--- config.mk ---
export PLATFORM = asap7
export DESIGN_NAME = serial_rx
export DESIGN_NICKNAME = d
export VERILOG_FILES = /design/src/rtl/serial_rx.sv
export SDC_FILE = /design/constraint.sdc
export NUM_CORES = 1
export LEC_CHECK = 0
export ABC_CLOCK_PERIOD_IN_PS = 300
export BUFFER_PORTS_ARGS = -buffer_cell BUFx2_ASAP7_75t_R
export CORE_MARGIN = 1.5
export CORE_UTILIZATION = 54
export CORNER = TC
export CTS_CLUSTER_DIAMETER = 50
export DETAILED_ROUTE_END_ITERATION = 10
export GPL_TIMING_DRIVEN = 0
export PLACE_DENSITY_LB_ADDON = 0.05
export REMOVE_ABC_BUFFERS = 1
export SETUP_SLACK_MARGIN = 20.0
export SLEW_MARGIN = 20
export SYNTH_ARGS = -nofsm -noshare
export SYNTH_HDL_FRONTEND = slang
export SYNTH_SLANG_ARGS = --single-unit
export TNS_END_PERCENT = 20
--- constraint.sdc ---
# times in ps, capacitances in fF
create_clock -name clk_usb -period 300 [get_ports clk_usb]
set_clock_uncertainty 20 [all_clocks]
set_input_delay 30 -clock clk_usb [delete_from_list [all_inputs] [get_ports clk_usb]]
set_output_delay 30 -clock clk_usb [all_outputs]
set_load 10 [all_outputs]
--- src/rtl/serial_rx.sv ---
`default_nettype none
// ============================================================================
// Module      : serial_rx
// Description : 8N1 UART receiver with two-flop input synchronizer and
//               pulsed byte/frame/parity status. Optional even-parity
//               bit enabled by defining SERIAL_RX_PARITY_EN.
// Revision    : 1.0 - initial release
// ============================================================================
module serial_rx #(
    parameter int CLKS_PER_BIT = 96
) (
    input  logic       clk_usb,
    input  logic       reset,
    input  logic       rx,
    output logic [7:0] reg_usb_data_in,
    output logic       byte_ready,
    output logic       frame_error,
    output logic       parity_error,
    output logic       rx_busy
);

    localparam logic [15:0] c_HALF_M1 = 16'(CLKS_PER_BIT / 2 - 1);
    localparam logic [15:0] c_FULL_M1 = 16'(CLKS_PER_BIT - 1);

    localparam logic [2:0] c_S_IDLE      = 3'd0;
    localparam logic [2:0] c_S_START     = 3'd1;
    localparam logic [2:0] c_S_DATA      = 3'd2;
    localparam logic [2:0] c_S_STOP      = 3'd3;
    localparam logic [2:0] c_S_WAIT_HIGH = 3'd4;
`ifdef SERIAL_RX_PARITY_EN
    localparam logic [2:0] c_S_PARITY    = 3'd5;
`endif

    logic        r_rx_meta;
    logic        r_rx_s;
    logic [2:0]  r_state;
    logic [2:0]  w_state;
    logic [15:0] r_timer;
    logic [15:0] w_timer;
    logic [2:0]  r_index;
    logic [2:0]  w_index;
    logic [7:0]  r_shift;
    logic [7:0]  w_shift;
    logic [7:0]  r_data;
    logic [7:0]  w_data;
    logic        r_byte_ready;
    logic        w_byte_ready;
    logic        r_frame_error;
    logic        w_frame_error;
`ifdef SERIAL_RX_PARITY_EN
    logic        r_parity_bit;
    logic        w_parity_bit;
    logic        r_parity_error;
    logic        w_parity_error;
    logic        w_parity_ok;
`endif

    // Synchronizer idles at 1 so reset release never looks like a start bit
    always_ff @(posedge clk_usb or posedge reset) begin
        if (reset) begin
            r_rx_meta <= 1'b1;
            r_rx_s    <= 1'b1;
        end else begin
            r_rx_meta <= rx;
            r_rx_s    <= r_rx_meta;
        end
    end

    always_ff @(posedge clk_usb or posedge reset) begin
        if (reset) begin
            r_state        <= c_S_IDLE;
            r_timer        <= 16'd0;
            r_index        <= 3'd0;
            r_shift        <= 8'd0;
            r_data         <= 8'd0;
            r_byte_ready   <= 1'b0;
            r_frame_error  <= 1'b0;
`ifdef SERIAL_RX_PARITY_EN
            r_parity_bit   <= 1'b0;
            r_parity_error <= 1'b0;
`endif
        end else begin
            r_state        <= w_state;
            r_timer        <= w_timer;
            r_index        <= w_index;
            r_shift        <= w_shift;
            r_data         <= w_data;
            r_byte_ready   <= w_byte_ready;
            r_frame_error  <= w_frame_error;
`ifdef SERIAL_RX_PARITY_EN
            r_parity_bit   <= w_parity_bit;
            r_parity_error <= w_parity_error;
`endif
        end
    end

`ifdef SERIAL_RX_PARITY_EN
    // Even parity: data bits plus parity bit must XOR to zero
    assign w_parity_ok = ~(^r_shift ^ r_parity_bit);
`endif

    always_comb begin
        w_state       = r_state;
        w_timer       = r_timer;
        w_index       = r_index;
        w_shift       = r_shift;
        w_data        = r_data;
        w_byte_ready  = 1'b0;
        w_frame_error = 1'b0;
`ifdef SERIAL_RX_PARITY_EN
        w_parity_bit   = r_parity_bit;
        w_parity_error = 1'b0;
`endif
        case (r_state)
            c_S_IDLE: begin
                if (!r_rx_s) begin
                    w_state = c_S_START;
                    w_timer = 16'd0;
                end
            end
            c_S_START: begin
                if (r_timer == c_HALF_M1) begin
                    w_timer = 16'd0;
                    w_index = 3'd0;
                    w_state = r_rx_s ? c_S_IDLE : c_S_DATA;
                end else begin
                    w_timer = r_timer + 16'd1;
                end
            end
            c_S_DATA: begin
                if (r_timer == c_FULL_M1) begin
                    w_timer          = 16'd0;
                    w_shift[r_index] = r_rx_s;
                    if (r_index == 3'd7) begin
`ifdef SERIAL_RX_PARITY_EN
                        w_state = c_S_PARITY;
`else
                        w_state = c_S_STOP;
`endif
                    end else begin
                        w_index = r_index + 3'd1;
                    end
                end else begin
                    w_timer = r_timer + 16'd1;
                end
            end
`ifdef SERIAL_RX_PARITY_EN
            c_S_PARITY: begin
                if (r_timer == c_FULL_M1) begin
                    w_timer      = 16'd0;
                    w_parity_bit = r_rx_s;
                    w_state      = c_S_STOP;
                end else begin
                    w_timer = r_timer + 16'd1;
                end
            end
`endif
            c_S_STOP: begin
                if (r_timer == c_FULL_M1) begin
                    w_timer = 16'd0;
                    // A bad stop bit wins over a parity mismatch
                    if (!r_rx_s) begin
                        w_frame_error = 1'b1;
                        w_state       = c_S_WAIT_HIGH;
                    end else begin
                        w_state = c_S_IDLE;
`ifdef SERIAL_RX_PARITY_EN
                        if (w_parity_ok) begin
                            w_byte_ready = 1'b1;
                            w_data       = r_shift;
                        end else begin
                            w_parity_error = 1'b1;
                        end
`else
                        w_byte_ready = 1'b1;
                        w_data       = r_shift;
`endif
                    end
                end else begin
                    w_timer = r_timer + 16'd1;
                end
            end
            c_S_WAIT_HIGH: begin
                if (r_rx_s) begin
                    w_state = c_S_IDLE;
                end
            end
            default: begin
                w_state = c_S_IDLE;
                w_timer = 16'd0;
                w_index = 3'd0;
            end
        endcase
    end

    assign reg_usb_data_in = r_data;
    assign byte_ready      = r_byte_ready;
    assign frame_error     = r_frame_error;
    assign rx_busy         = (r_state != c_S_IDLE);
`ifdef SERIAL_RX_PARITY_EN
    assign parity_error    = r_parity_error;
`else
    assign parity_error    = 1'b0;
`endif

endmodule
`default_nettype wire

--- asap7_excerpts/config.mk ---
# Some lines of asap7/config.mk
# A value set with ?= is a default, which the design's own settings replace.
export DONT_USE_CELLS          = *x1p*_ASAP7* *xp*_ASAP7*
export DONT_USE_CELLS          += SDF* ICG*
export IO_PLACER_H             ?= M4
export IO_PLACER_V             ?= M5
export MIN_ROUTING_LAYER       ?= M2
export MIN_CLK_ROUTING_LAYER   ?= M4
export MAX_ROUTING_LAYER       ?= M7
--- asap7_excerpts/tech.lef ---
# Some lines of asap7/lef/asap7_tech_1x_201209.lef
LAYER M1
  TYPE ROUTING ;
  DIRECTION VERTICAL ;
  PITCH 0.036 ;
  WIDTH 0.018 ;
END M1
LAYER M2
  TYPE ROUTING ;
  DIRECTION HORIZONTAL ;
  WIDTH 0.018 ;
  PITCH 0.045 0.036 ;
END M2
LAYER M3
  TYPE ROUTING ;
  DIRECTION VERTICAL ;
  PITCH 0.036 ;
  WIDTH 0.018 ;
END M3
LAYER M4
  TYPE ROUTING ;
  DIRECTION HORIZONTAL ;
  PITCH 0.048 ;
  WIDTH 0.024 ;
END M4
LAYER M5
  TYPE ROUTING ;
  DIRECTION VERTICAL ;
  PITCH 0.048 ;
  WIDTH 0.024 ;
END M5
LAYER M6
  TYPE ROUTING ;
  DIRECTION HORIZONTAL ;
  PITCH 0.064 ;
  WIDTH 0.032 ;
END M6
LAYER M7
  TYPE ROUTING ;
  DIRECTION VERTICAL ;
  PITCH 0.064 ;
  WIDTH 0.032 ;
  TYPE ROUTING ;
  DIRECTION VERTICAL ;
END M7
# Some lines of asap7/lef/asap7sc7p5t_28_R_1x_220121a.lef
SITE asap7sc7p5t
  CLASS CORE ;
  SIZE 0.054 BY 0.270 ;
END asap7sc7p5t
--- asap7_excerpts/setRC.tcl ---
# Some lines of asap7/setRC.tcl
# kohm/um and fF/um, for estimates until the routed wires are extracted.
set_layer_rc -layer M2 -resistance 4.62311E-02 -capacitance 1.84542E-01
set_layer_rc -layer M3 -resistance 3.63251E-02 -capacitance 1.53955E-01
set_layer_rc -layer M4 -resistance 2.03083E-02 -capacitance 1.89434E-01
set_layer_rc -layer M5 -resistance 1.93005E-02 -capacitance 1.71593E-01
set_layer_rc -layer M6 -resistance 1.18619E-02 -capacitance 1.76146E-01
set_layer_rc -layer M7 -resistance 1.25311E-02 -capacitance 1.47030E-01
set_wire_rc -signal -resistance 3.23151E-02 -capacitance 1.73323E-01
set_wire_rc -clock -resistance 5.13971E-02 -capacitance 1.44549E-01
--- asap7_excerpts/cells.lib ---
/* An excerpt, not the whole library; the values are those that the flow read. Cells: for some kinds
   of gate, the type with the most instances after synthesis (run 1). Some cells of the worst setup
   path after layout (run 1) are included. Delay tables are given for some arcs of that path. Units
   and nominal conditions, the same in each file, are given once. Other cells, attributes and tables
   are omitted. */
/* asap7/lib/NLDM/asap7sc7p5t_INVBUF_RVT_TT_nldm_220122.lib.gz */
library (asap7sc7p5t_INVBUF_RVT_TT_nldm_211120) {
  delay_model : table_lookup;
  capacitive_load_unit (1,ff);
  leakage_power_unit : "1pW";
  time_unit : "1ps";
  voltage_unit : "1V";
  nom_temperature : 25;
  nom_voltage : 0.7;
  operating_conditions (PVT_0P7V_25C) {
    process : 1;
    temperature : 25;
    voltage : 0.7;
  }
  cell (INVx1_ASAP7_75t_R) {
    area : 0.04374;
    leakage_power () {
      value : 51.1588;
    }
    pin (Y) {
      direction : output;
      function : "!A";
    }
    pin (A) {
      direction : input;
      capacitance : 0.619928;
    }
  }
}
/* asap7/lib/NLDM/asap7sc7p5t_OA_RVT_TT_nldm_211120.lib.gz */
library (asap7sc7p5t_OA_RVT_TT_nldm_211120) {
  lu_table_template (delay_template_7x7_x1) {
    variable_1 : input_net_transition;
    variable_2 : total_output_net_capacitance;
  }
  cell (OA211x2_ASAP7_75t_R) {
    area : 0.11664;
    pin (Y) {
      direction : output;
      function : "(A1 * B * C) + (A2 * B * C)";
      timing () {
        related_pin : "A1";
        timing_sense : positive_unate;
        timing_type : combinational;
        cell_fall (delay_template_7x7_x1) {
          index_1 ("5, 10, 20, 40, 80, 160, 320");
          index_2 ("1.44, 2.88, 5.76, 11.52, 23.04, 46.08, 92.16");
          values ( \
            "31.6938, 35.6554, 42.0302, 52.7124, 72.2372, 110.007, 185.073", \
            "32.9037, 36.8356, 43.1907, 53.9317, 73.4667, 111.25, 186.32", \
            "35.2463, 39.199, 45.577, 56.3209, 75.8527, 113.639, 188.727", \
            "40.2139, 44.1153, 50.442, 61.1515, 80.6132, 118.37, 193.433", \
            "48.3965, 52.5205, 59.0482, 69.9597, 89.5937, 127.371, 202.461", \
            "60.8467, 65.2466, 72.212, 83.4145, 103.251, 141.152, 216.111", \
            "79.1542, 84.0003, 91.4312, 103.116, 123.28, 161.336, 236.476" \
          );
        }
      }
    }
    pin (A1) {
      direction : input;
      capacitance : 0.488092;
    }
    pin (A2) {
      direction : input;
      capacitance : 0.516908;
    }
    pin (B) {
      direction : input;
      capacitance : 0.393812;
    }
    pin (C) {
      direction : input;
      capacitance : 0.404454;
    }
  }
  cell (OA21x2_ASAP7_75t_R) {
    area : 0.10206;
    leakage_power () {
      value : 177.822;
    }
    pin (Y) {
      direction : output;
      function : "(A1 * B) + (A2 * B)";
    }
    pin (A1) {
      direction : input;
      capacitance : 0.554684;
    }
    pin (A2) {
      direction : input;
      capacitance : 0.584891;
    }
    pin (B) {
      direction : input;
      capacitance : 0.572654;
    }
  }
}
/* asap7/lib/NLDM/asap7sc7p5t_SEQ_RVT_TT_nldm_220123.lib */
library (asap7sc7p5t_SEQ_RVT_TT_nldm_220123) {
  cell (DFFASRHQNx1_ASAP7_75t_R) {
    area : 0.37908;
    leakage_power () {
      value : 288.555;
    }
    pin (QN) {
      direction : output;
      function : "IQN";
    }
    pin (CLK) {
      direction : input;
      capacitance : 0.462899;
    }
    pin (D) {
      direction : input;
      capacitance : 0.561679;
    }
    pin (RESETN) {
      direction : input;
      capacitance : 0.73979;
    }
    pin (SETN) {
      direction : input;
      capacitance : 1.07945;
    }
    ff (IQN,IQNN) {
      clear : "!SETN";
      clocked_on : "CLK";
      next_state : "!D";
      preset : "!RESETN";
    }
  }
}
/* asap7/lib/NLDM/asap7sc7p5t_SIMPLE_RVT_TT_nldm_211120.lib.gz */
library (asap7sc7p5t_SIMPLE_RVT_TT_nldm_211120) {
  lu_table_template (delay_template_7x7_x1) {
    variable_1 : input_net_transition;
    variable_2 : total_output_net_capacitance;
  }
  cell (NAND2x1_ASAP7_75t_R) {
    area : 0.08748;
    leakage_power () {
      value : 91.2355;
    }
    pin (Y) {
      direction : output;
      function : "(!A) + (!B)";
    }
    pin (A) {
      direction : input;
      capacitance : 0.990183;
    }
    pin (B) {
      direction : input;
      capacitance : 0.990331;
    }
  }
  cell (OR3x2_ASAP7_75t_R) {
    area : 0.10206;
    pin (Y) {
      direction : output;
      function : "(A) + (B) + (C)";
      timing () {
        related_pin : "C";
        timing_sense : positive_unate;
        timing_type : combinational;
        cell_fall (delay_template_7x7_x1) {
          index_1 ("5, 10, 20, 40, 80, 160, 320");
          index_2 ("1.44, 2.88, 5.76, 11.52, 23.04, 46.08, 92.16");
          values ( \
            "35.0402, 39.1877, 45.799, 56.8547, 76.6244, 114.465, 189.48", \
            "36.1763, 40.3225, 46.9183, 57.9874, 77.7488, 115.599, 190.615", \
            "38.1917, 42.3487, 48.9779, 60.0371, 79.8043, 117.647, 192.675", \
            "42.0813, 46.2295, 52.843, 63.8436, 83.6166, 121.312, 196.322", \
            "48.1552, 52.4161, 59.243, 70.4861, 90.3417, 128.208, 203.253", \
            "57.3211, 61.8759, 69.0057, 80.5717, 100.905, 138.785, 213.782", \
            "71.7453, 76.6106, 84.2146, 96.2526, 116.785, 155.01, 230.372" \
          );
        }
      }
    }
    pin (A) {
      direction : input;
      capacitance : 0.59146;
    }
    pin (B) {
      direction : input;
      capacitance : 0.551112;
    }
    pin (C) {
      direction : input;
      capacitance : 0.58047;
    }
  }
}
# --- The excerpt's cells in the synthesized netlist (run 1) ---
synth_cells_by_type:
  columns: ["cell_type", "n", "area_um2"]
  rows:
  - ["DFFASRHQNx1", 42, 15.921]
  - ["INVx1", 21, 0.919]
  - ["OA21x2", 18, 1.837]
  - ["NAND2x1", 18, 1.575]
  - ["OA211x2", 4, 0.467]
  - ["OR3x2", 1, 0.102]
  - ["types not in the excerpt (24)", 113, 11.387]
  - ["all cells", 217, 32.207]

# --- Worst setup path after layout (run 1), arc by arc ---
# Extracted parasitics: loads include the wires, and delays are computed at the effective capacitance, not at the whole load.
layout_path_start:
  path_type: "register to register"
  launch_clock_arrival_ps: 55.3
layout_path_arcs:
  columns: ["cell_type", "pins", "edges", "input_wire_delay_ps", "in_slew_ps", "fanout", "load_fF", "cell_delay_ps"]
  rows:
  - ["DFFASRHQNx1", "CLK to QN", "rise to fall", 0.0, 39.9, 2, 1.30, 67.7]
  - ["OR4x1", "D to Y", "fall to fall", 0.1, 26.4, 3, 2.19, 48.1]
  - ["OR4x1", "D to Y", "fall to fall", 0.2, 24.9, 5, 3.65, 53.7]
  - ["OA211x2", "A1 to Y", "fall to fall", 0.2, 36.0, 4, 3.79, 45.0]
  - ["OR3x2", "C to Y", "fall to fall", 0.2, 24.4, 5, 4.33, 46.3]
  - ["OA211x2", "B to Y", "fall to fall", 0.6, 25.7, 1, 0.69, 40.2]
layout_capture:
  arrival_ps: 357.7
  t_required_ps: 332.6
  path_slack_ps: -25.1

==> results.txt, run 1 <==
Status: finished with violations
Violated checks: negative setup slack
Slew Limit Fails: 0
Top Usage Layer GRT: M3
Core footprint: 58.0 µm²
Critical path data required time: 333 ps
Startpoint types: flip-flop
Sequential fraction of the synthesis area: 49.4%
Share of total power in combinational logic: 12.1%
Yosys top cell area share: 49.4%
CTS Buffer Depth: 2
Fin crit period: 325 ps
Clk Latency, worst-skew pair: 56 ps
Sequential Power Share: 44.0%
Total grt overflow: 0
Seq cells post-synth: 42
Vias in the first global route: 2074
Die Area: 115 µm²
Clk pwr share: 43.9%
Crit path kind: flip-flop to flip-flop
Gr usage total: 6.28%
Fmax: 3080 MHz
Clock Root Buffer: BUFx2
Routing usage on M4: 1.90%
Antenna viol nets, final: 0
Fin crit share: 108%
M3 Use GR: 13.9%
Synth area leaders: DFFASRHQNx1 49%, OA21x2 5.7%, NAND2x1 4.9%
Pwr dens: 5260 nW/µm²
Drt first pass iters: 2
First-pass GRT wire length: 934 µm
Placement row count: 28
Internal power: 0.135 mW
RSZ-0062 raised after global routing: true
PnR worst setup slack: -25.1 ps
Clock transition at path regs: 41 ps
Ant diodes: 0
Post-route DRC violation count: 0
Syn Std Cell Area: 32.2 µm²
Maximum number of pins on one net before global-route repair: 26
Fin Hold WS: 15.2 ps
I/O pin cnt: 15
Sink Count: 42
Synth Area per Inst: 0.148 µm²
Largest area contributor in the netlist: DFFASRHQNx1
Netlist cell types: 30
Area delta synth->final: 23.2%
Leak pwr: 30.8 nW
Initial core utilization: 55.6%
Final setup violation count: 30
M2 Use GR: 13.1%
Nets: 300
Cell area after layout: 39.7 µm²
R2R cell count: 5
Yosys warning total: 1
Die X: 10.7 µm
Critical Path Fanout Max: 5
Commonest cells in the netlist: 42 x DFFASRHQNx1, 21 x INVx1, 18 x NAND2x1, 18 x OA21x2, 13 x NOR2x1
Detailed Route WL: 542 µm
Slew at the pin with the worst max-slew slack: 73.8 ps
Worst vdd ir: 1970 µV
Hold Vio Cnt, Final: 0
Share of layout cells above drive strength 1: 34.2%
HPWL after detailed placement: 347 µm
Worst hold-check path type: input port to asynchronous set/reset pin
DR vias: 2202
Sw Share: 35.3%
Drt initial violations: 47
Vias per Instance: 6.22
WP data arrival: 358 ps
Wire per inst: 1.53 µm
CTS tree: done
Die height: 10.7 µm
Syn Inst Count: 217
Worst setup EP type: flip-flop
Slew Limit Headroom: 76.9%
Max-Cap Viols: 0
GPL Wtd Cong: 0.513
Port bufs: 13
Switching power: 0.0737 mW
Dpl cell area: 36.0 µm²
Dominant synthesized flop cell: DFFASRHQNx1
Most frequent cell after synthesis: DFFASRHQNx1
H-tree Lvls: 2
Inserted Clock Buffers: 5
Asr flop ratio synth: 100%
through the flow:
stage / util, % / power (mW) / setup TNS [ps] / std cells / setup WS [ps]
finish: 68.5 / 0.209 / -504 / 354 / -25.1
global route: 68.5 / 0.217 / -681 / 354 / -29.9
CTS: 67.9 / 0.211 / -594 / 351 / -27.4
detailed placement: 62.0 / 0.115 / -1445 / 316 / -68.2
global placement: 61.4 / 0.113 / -1439 / 315 / -67.0
floorplan: - / 0.111 / -718 / 246 / -41.4
final cells by class:
class | instances | area [µm²]
tie cells | 43 | 1.88
clock buffers | 6 | 0.569
well taps | 56 | 1.63
multi-input cells | 141 | 14.7
fillers | 312 | 18.3
repair buffers | 43 | 3.85
inverters | 21 | 0.933
flip-flops and latches | 42 | 15.9
clock inverters | 2 | 0.190
registers in the layout, summed over array words and instances, names as in the netlist, 3 cells and up:
| register | count |
|---|---|
| r_index | 3 |
| r_shift | 8 |
| r_state | 3 |
| r_timer | 16 |
| reg_usb_data_in | 8 |
worst max-delay path, stage by stage, from the launching register on:
cell and delay [ps]:
DFFASRHQNx1 68, OR4x1 48, OR4x1 54, OA211x2 45
OR3x2 46, OA211x2 40
cell families after synthesis:
group	after synthesis	synth area share (%)
flops	42	49.4
other cells	2	0.272
xor+xnor	5	2.49
buf+inv	33	5.84
compound gates	49	17.5
simple gates	86	24.5
path summary, 6_finish.rpt:
path	from	end	slack, ps
max	r_timer[3]	r_timer[13]	-25
min	reset	r_rx_meta	15
max reg2reg	r_timer[3]	r_timer[13]	-25
min reg2reg	r_rx_meta	r_rx_s	21
max in group asynchronous	reset	r_timer[7]	175
min in group clk_usb	rx	r_rx_meta	16
layer usage:
layer	vias up	wire length [µm]
M2	1233	190
M6	0	0
M7	-	0
M3	102	299
M1	850	-
M4	17	41
M5	0	10
timing repair:
| action | CTS | global route |
|---|---|---|
| endpoints found under the hold margin | 18 | 0 |
| pin swaps | 23 | 7 |
| hold buffers | 9 | 0 |
| endpoints found under the setup margin | 40 | 39 |
| setup buffers | 16 | 3 |
| resized for setup | 7 | 1 |
| gates cloned | 2 | 0 |
placed cells by master, fill, tap and decap left out, drive strengths merged, types with 4 or more instances in the layout:
cell type and n:
BUF 49, INV 23, OAI21 11, OR3 12
OR2 8, AND3 12, OA21 18, NAND2 18
OA211 4, TIEHI 42, AOI21 9, NOR2 13
XOR2 4, AND2 8, DFFASRHQN 42, OR4 9
power groups by stage:
stage / clock [mW] / sequential, mW / combinational (mW)
final: 0.0917 / 0.0918 / 0.0253
after global routing: 0.0986 / 0.0918 / 0.0268
after CTS: 0.0942 / 0.0918 / 0.0250
after detailed placement: 0 / 0.0968 / 0.0179
after global placement: 0 / 0.0968 / 0.0165
after floorplan: 0 / 0.0965 / 0.0145
Note: power is estimated with default switching activity, not from simulation.
==> inputs of run 2 (changes only) <==
--- a/config.mk
+++ b/config.mk
@@ -14,6 +14,7 @@
 export DETAILED_ROUTE_END_ITERATION = 10
 export GPL_TIMING_DRIVEN = 0
 export PLACE_DENSITY_LB_ADDON = 0.05
+export RECOVER_POWER = 25
 export REMOVE_ABC_BUFFERS = 1
 export SETUP_SLACK_MARGIN = 20.0
 export SLEW_MARGIN = 20
==> run 2 against run 1 <==
Effect of this change: critical path depth unchanged; clock-buffer cell count unchanged; worst hold slack improved by 0.83 ps; final cell count unchanged; global-route usage unchanged; the flow still finishes with violations (negative setup slack); critical path type unchanged; via count increased by 0.27%; total power decreased by 0.46%; clock power about the same; die area unchanged; combinational power decreased by 5%; worst setup slack got worse by 0.086 ps; largest cell class unchanged.
==> results.txt, run 2 (synthesized netlist as in run 1, its figures left out) <==
Fin Hold WS: 16.1 ps
Slew at the pin with the worst max-slew slack: 115 ps
Die X: 10.7 µm
Sink Count: 42
Fmax: 3080 MHz
DR vias: 2208
Status: finished with violations
Hold Vio Cnt, Final: 0
Fin crit period: 325 ps
Critical Path Fanout Max: 5
WL M4: 38 µm
Die height: 10.7 µm
Fin crit share: 108%
Final core occ: 68.0%
Reg-to-Reg End: r_timer[13]
Area delta synth->final: 22.4%
First-pass GRT wire length: 934 µm
Core footprint: 58.0 µm²
Drt first pass iters: 2
Worst setup EP type: flip-flop
Max-Cap Viols: 0
Drt initial violations: 54
Maximum number of pins on one net before global-route repair: 26
R2R Setup Slk: -25 ps
Critical path data required time: 333 ps
Top reg by flops: r_timer
CP endpoint: r_timer[13]
Most frequent cells in the layout: 42 x DFFASRHQNx1, 42 x TIEHIx1, 28 x BUFx2
Post-route DRC violation count: 0
M2 wire length: 194 µm
Vias per Instance: 6.24
CP startpoint: r_timer[3]
Crit path kind: flip-flop to flip-flop
Vias in the first global route: 2074
Worst hold stages: 5
Clk Latency, worst-skew pair: 56 ps
Clock Root Buffer: BUFx2
Worst hold-check path type: input port to flip-flop
PnR worst setup slack: -25.2 ps
Worst vdd ir: 1970 µV
Total grt overflow: 0
R2R cell count: 5
HPWL after detailed placement: 347 µm
Startpoint types: flip-flop
H-tree Lvls: 2
Uppermost layer routed: M5
CTS tree: done
Share of layout cells above drive strength 1: 33.9%
RR Startpoint: r_timer[3]
Pwr dens: 5270 nW/µm²
Final setup violation count: 30
Die Area: 115 µm²
Max reg flops: 16
Clock transition at path regs: 41 ps
Violated checks: negative setup slack
I/O pin cnt: 15
GPL Wtd Cong: 0.513
Port bufs: 13
WP data arrival: 358 ps
Ant diodes: 0
Initial core utilization: 55.6%
Slew Limit Headroom: 64.1%
M3 WL: 302 µm
Gr usage total: 6.28%
RSZ-0062 raised after global routing: true
Antenna viol nets, final: 0
Placed cell count: 316
Slew Limit Fails: 0
CTS Buffer Depth: 2
Post-Layout Cell Count: 354
Wire per inst: 1.54 µm
Leak pwr: 30.4 nW
Detailed Route WL: 545 µm
Nets: 300
Placement row count: 28
Inserted Clock Buffers: 5
## run 2: cell count changes in the layout (fill, tap and decap cells not counted)
cell     previous run  this run
INVx1              20        21
INVx2               1         0
BUFx16f             1         0
BUFx2              27        28
## run 2: power breakdown
part | leakage [nW] | switching (mW) | total, mW | internal, mW
Combinational | 23.5 | 0.0161 | 0.0241 | 0.00796
Sequential | 6.00 | 0.000504 | 0.0919 | 0.0913
Clock | 0.878 | 0.0571 | 0.0919 | 0.0348
Total | 30.4 | 0.0737 | 0.208 | 0.134
## run 2: how the worst min path moves through the flow
stage / startpoint / endpoint / slack (ps)
floorplan: rx / r_rx_meta / -0.4
global placement: rx / r_rx_meta / 15
detailed placement: rx / r_rx_meta / 16
CTS: reset / r_rx_meta / 13
global route: rx / r_rx_meta / 13
finish: rx / r_rx_meta / 16
## run 2: final cells by class
type | instances | area (µm²)
Clock inverter | 2 | 0.190
Inverter | 21 | 0.919
Multi-Input combinational cell | 141 | 14.7
Sequential cell | 42 | 15.9
Fill cell | 315 | 18.5
Tie cell | 43 | 1.88
Timing Repair Buffer | 43 | 3.60
Tap cell | 56 | 1.63
Clock buffer | 6 | 0.569
## run 2: metrics by stage
step | TNS, ps | power (mW) | setup slack (ps) | area (µm²)
floorplan | -718 | 0.111 | -41.4 | 33.0
global placement | -1439 | 0.113 | -67.0 | 35.6
detailed placement | -1445 | 0.115 | -68.2 | 36.0
CTS | -594 | 0.211 | -27.4 | 39.4
global route | -681 | 0.216 | -29.9 | 39.4
finish | -498 | 0.208 | -25.2 | 39.4
## run 2: critical path, cell delays in order, from the launching register on
cell and delay [ps]:
DFFASRHQNx1 68, OR4x1 48, OR4x1 54, OA211x2 45, OR3x2 46, OA211x2 40
## run 2: timing repair
item | in CTS | in global routing
cloned | 2 | 0
hold buffers | 9 | 0
pin swaps | 23 | 7
setup buffers | 16 | 3
setup endpoints to repair | 40 | 39
gates resized for setup | 7 | 1
endpoints found under the hold margin | 18 | 0
## run 2: routing by layer
metal | global-route usage [%] | vias to the layer above
M7 | 0 | -
M5 | 1.52 | 0
M6 | 0 | 0
M4 | 1.90 | 15
M1 | - | 850
M3 | 13.9 | 93
M2 | 13.1 | 1250
==> inputs of run 3 (changes only) <==
--- a/config.mk
+++ b/config.mk
@@ -10,6 +10,7 @@
 export CORE_MARGIN = 1.5
 export CORE_UTILIZATION = 54
 export CORNER = TC
+export CTS_BUF_LIST = BUFx16f_ASAP7_75t_R
 export CTS_CLUSTER_DIAMETER = 50
 export DETAILED_ROUTE_END_ITERATION = 10
 export GPL_TIMING_DRIVEN = 0
==> run 3 against run 2 <==
Effect of this change: the run still ends with negative setup slack unresolved; worst setup slack gained 3.0 ps; via count shrank 1.3%; flip-flop and latch count is the same; clock power grew 100%; first-iteration DRC count shrank 37%; total power grew 47%; sequential share of layout area shrank 0.88 points; fmax grew 0.94%.
==> results.txt, run 3 (synthesized netlist as in run 1, its figures left out) <==
Status: finished with violations
Violated checks: negative setup slack
Ant diodes: 0
Vias per Instance: 6.28
Fin crit period: 322 ps
Sink Count: 42
Gr usage total: 6.06%
RSZ-0062 raised after global routing: true
Post-route DRC violation count: 0
Worst setup EP type: flip-flop
Placement row count: 28
Critical path data required time: 316 ps
CTS Buffer Depth: 2
Vias in the first global route: 2030
CP startpoint: r_timer[3]
GPL Wtd Cong: 0.513
Inserted Clock Buffers: 5
Final setup violation count: 35
HPWL after detailed placement: 347 µm
Initial core utilization: 55.6%
Worst hold stages: 3
Fin Hold WS: 6.74 ps
Slew Limit Headroom: 47.3%
Hold Vio Cnt, Final: 0
First-pass GRT wire length: 906 µm
Wire per inst: 1.54 µm
PnR worst setup slack: -22.1 ps
Total grt overflow: 0
Share of layout cells above drive strength 1: 32.6%
Max-Cap Viols: 0
Antenna viol nets, final: 0
Slew Limit Fails: 0
Die Area: 115 µm²
Die X: 10.7 µm
Fin crit share: 107%
Detailed Route WL: 533 µm
Reg-to-Reg End: r_timer[4]
Leak pwr: 32.3 nW
Area delta synth->final: 25.1%
R2R cell count: 6
H-tree Lvls: 2
Worst hold-check path type: input port to flip-flop
I/O pin cnt: 15
RR Startpoint: r_timer[3]
Filler cells: 297
CTS tree: done
R2R Setup Slk: -22 ps
Clock Root Buffer: BUFx16f
Most frequent cells in the layout: 42 x DFFASRHQNx1, 42 x TIEHIx1, 21 x INVx1
Drt initial violations: 34
HP Start: rx
Port bufs: 13
Top reg by flops: r_timer
Drt first pass iters: 2
Clock transition at path regs: 12 ps
Cell area after layout: 40.3 µm²
Startpoint types: flip-flop
Fmax: 3100 MHz
Max reg flops: 16
Critical Path Fanout Max: 5
WP data arrival: 338 ps
Die height: 10.7 µm
Maximum number of pins on one net before global-route repair: 26
Crit path kind: flip-flop to flip-flop
Slew at the pin with the worst max-slew slack: 168 ps
DR vias: 2180
Worst vdd ir: 4960 µV
Pwr dens: 7590 nW/µm²
Core footprint: 58.0 µm²
Hold EP: r_rx_meta
Nets: 293
Clk Latency, worst-skew pair: 41 ps
Dpl cell area: 36.0 µm²
## run 3: cell count changes in the layout (fill, tap and decap cells not counted)
| cell | before | now |
|---|---|---|
| BUFx2 | 28 | 16 |
| BUFx16f | 0 | 6 |
| BUFx10 | 1 | 0 |
| BUFx3 | 17 | 16 |
| INVx2 | 0 | 1 |
| NOR2x1 | 13 | 12 |
| NOR2x2 | 0 | 1 |
## run 3: repair_timing
| action | CTS | global route |
|---|---|---|
| setup buffers | 13 | 6 |
| cloned | 1 | 0 |
| gates resized for setup | 7 | 1 |
| hold endpoints to repair | 18 | 0 |
| pin swaps | 24 | 7 |
| setup endpoints to repair | 39 | 39 |
| hold buffers | 3 | 0 |
## run 3: critical path, cell delays in order (launching register included)
cell         delay [ps]
DFFASRHQNx1          61
OR4x1                48
OR4x1                54
OA211x2              44
OR3x2                46
BUFx6f               24
AND2x4               18
## run 3: worst max path at each step
stage / end / cells after the start
3_5_place_dp: r_timer[12] / 5
2_1_floorplan: r_timer[12] / 5
5_1_grt: r_timer[4] / 6
4_1_cts: r_timer[9] / 6
3_3_place_gp: r_timer[12] / 5
6_report: r_timer[4] / 6
## run 3: stage by stage
| stage | power [mW] | setup TNS (ps) | utilization [%] | setup WS [ps] | instances |
|---|---|---|---|---|---|
| global placement | 0.113 | -1439 | 61.4 | -67.0 | 315 |
| finish | 0.306 | -494 | 69.5 | -22.1 | 347 |
| floorplan | 0.111 | -718 | - | -41.4 | 246 |
| detailed placement | 0.115 | -1445 | 62.0 | -68.2 | 316 |
| CTS | 0.308 | -540 | 68.4 | -21.9 | 341 |
| global route | 0.314 | -606 | 69.5 | -24.6 | 347 |
## run 3: metal layers
| metal | GRT usage [%] | wire length, µm | vias up |
|---|---|---|---|
| M4 | 1.69 | 33 | 12 |
| M5 | 1.63 | 10 | 0 |
| M2 | 12.8 | 193 | 1253 |
| M1 | - | - | 836 |
| M6 | 0 | 0 | 0 |
| M7 | 0 | 0 | - |
| M3 | 13.2 | 295 | 79 |
## run 3: cell type report
type / count / area, µm² / share of cell area (%)
multi-input cells: 141 / 14.8 / 36.6
repair buffers: 36 / 3.32 / 8.25
well taps: 56 / 1.63 / 4.05
clock buffers: 5 / 1.60 / 3.98
clock inverters: 3 / 0.248 / 0.615
inverters: 21 / 0.919 / 2.28
tie cells: 43 / 1.88 / 4.67
flip-flops and latches: 42 / 15.9 / 39.5
## run 3: power breakdown
group / total [mW] / leakage, nW / switching, mW / internal (mW)
Sequential: 0.0937 / 6.00 / 0.000561 / 0.0931
Combinational: 0.0238 / 23.4 / 0.0159 / 0.00781
Clock: 0.188 / 2.84 / 0.0688 / 0.120
Total: 0.306 / 32.3 / 0.0852 / 0.221
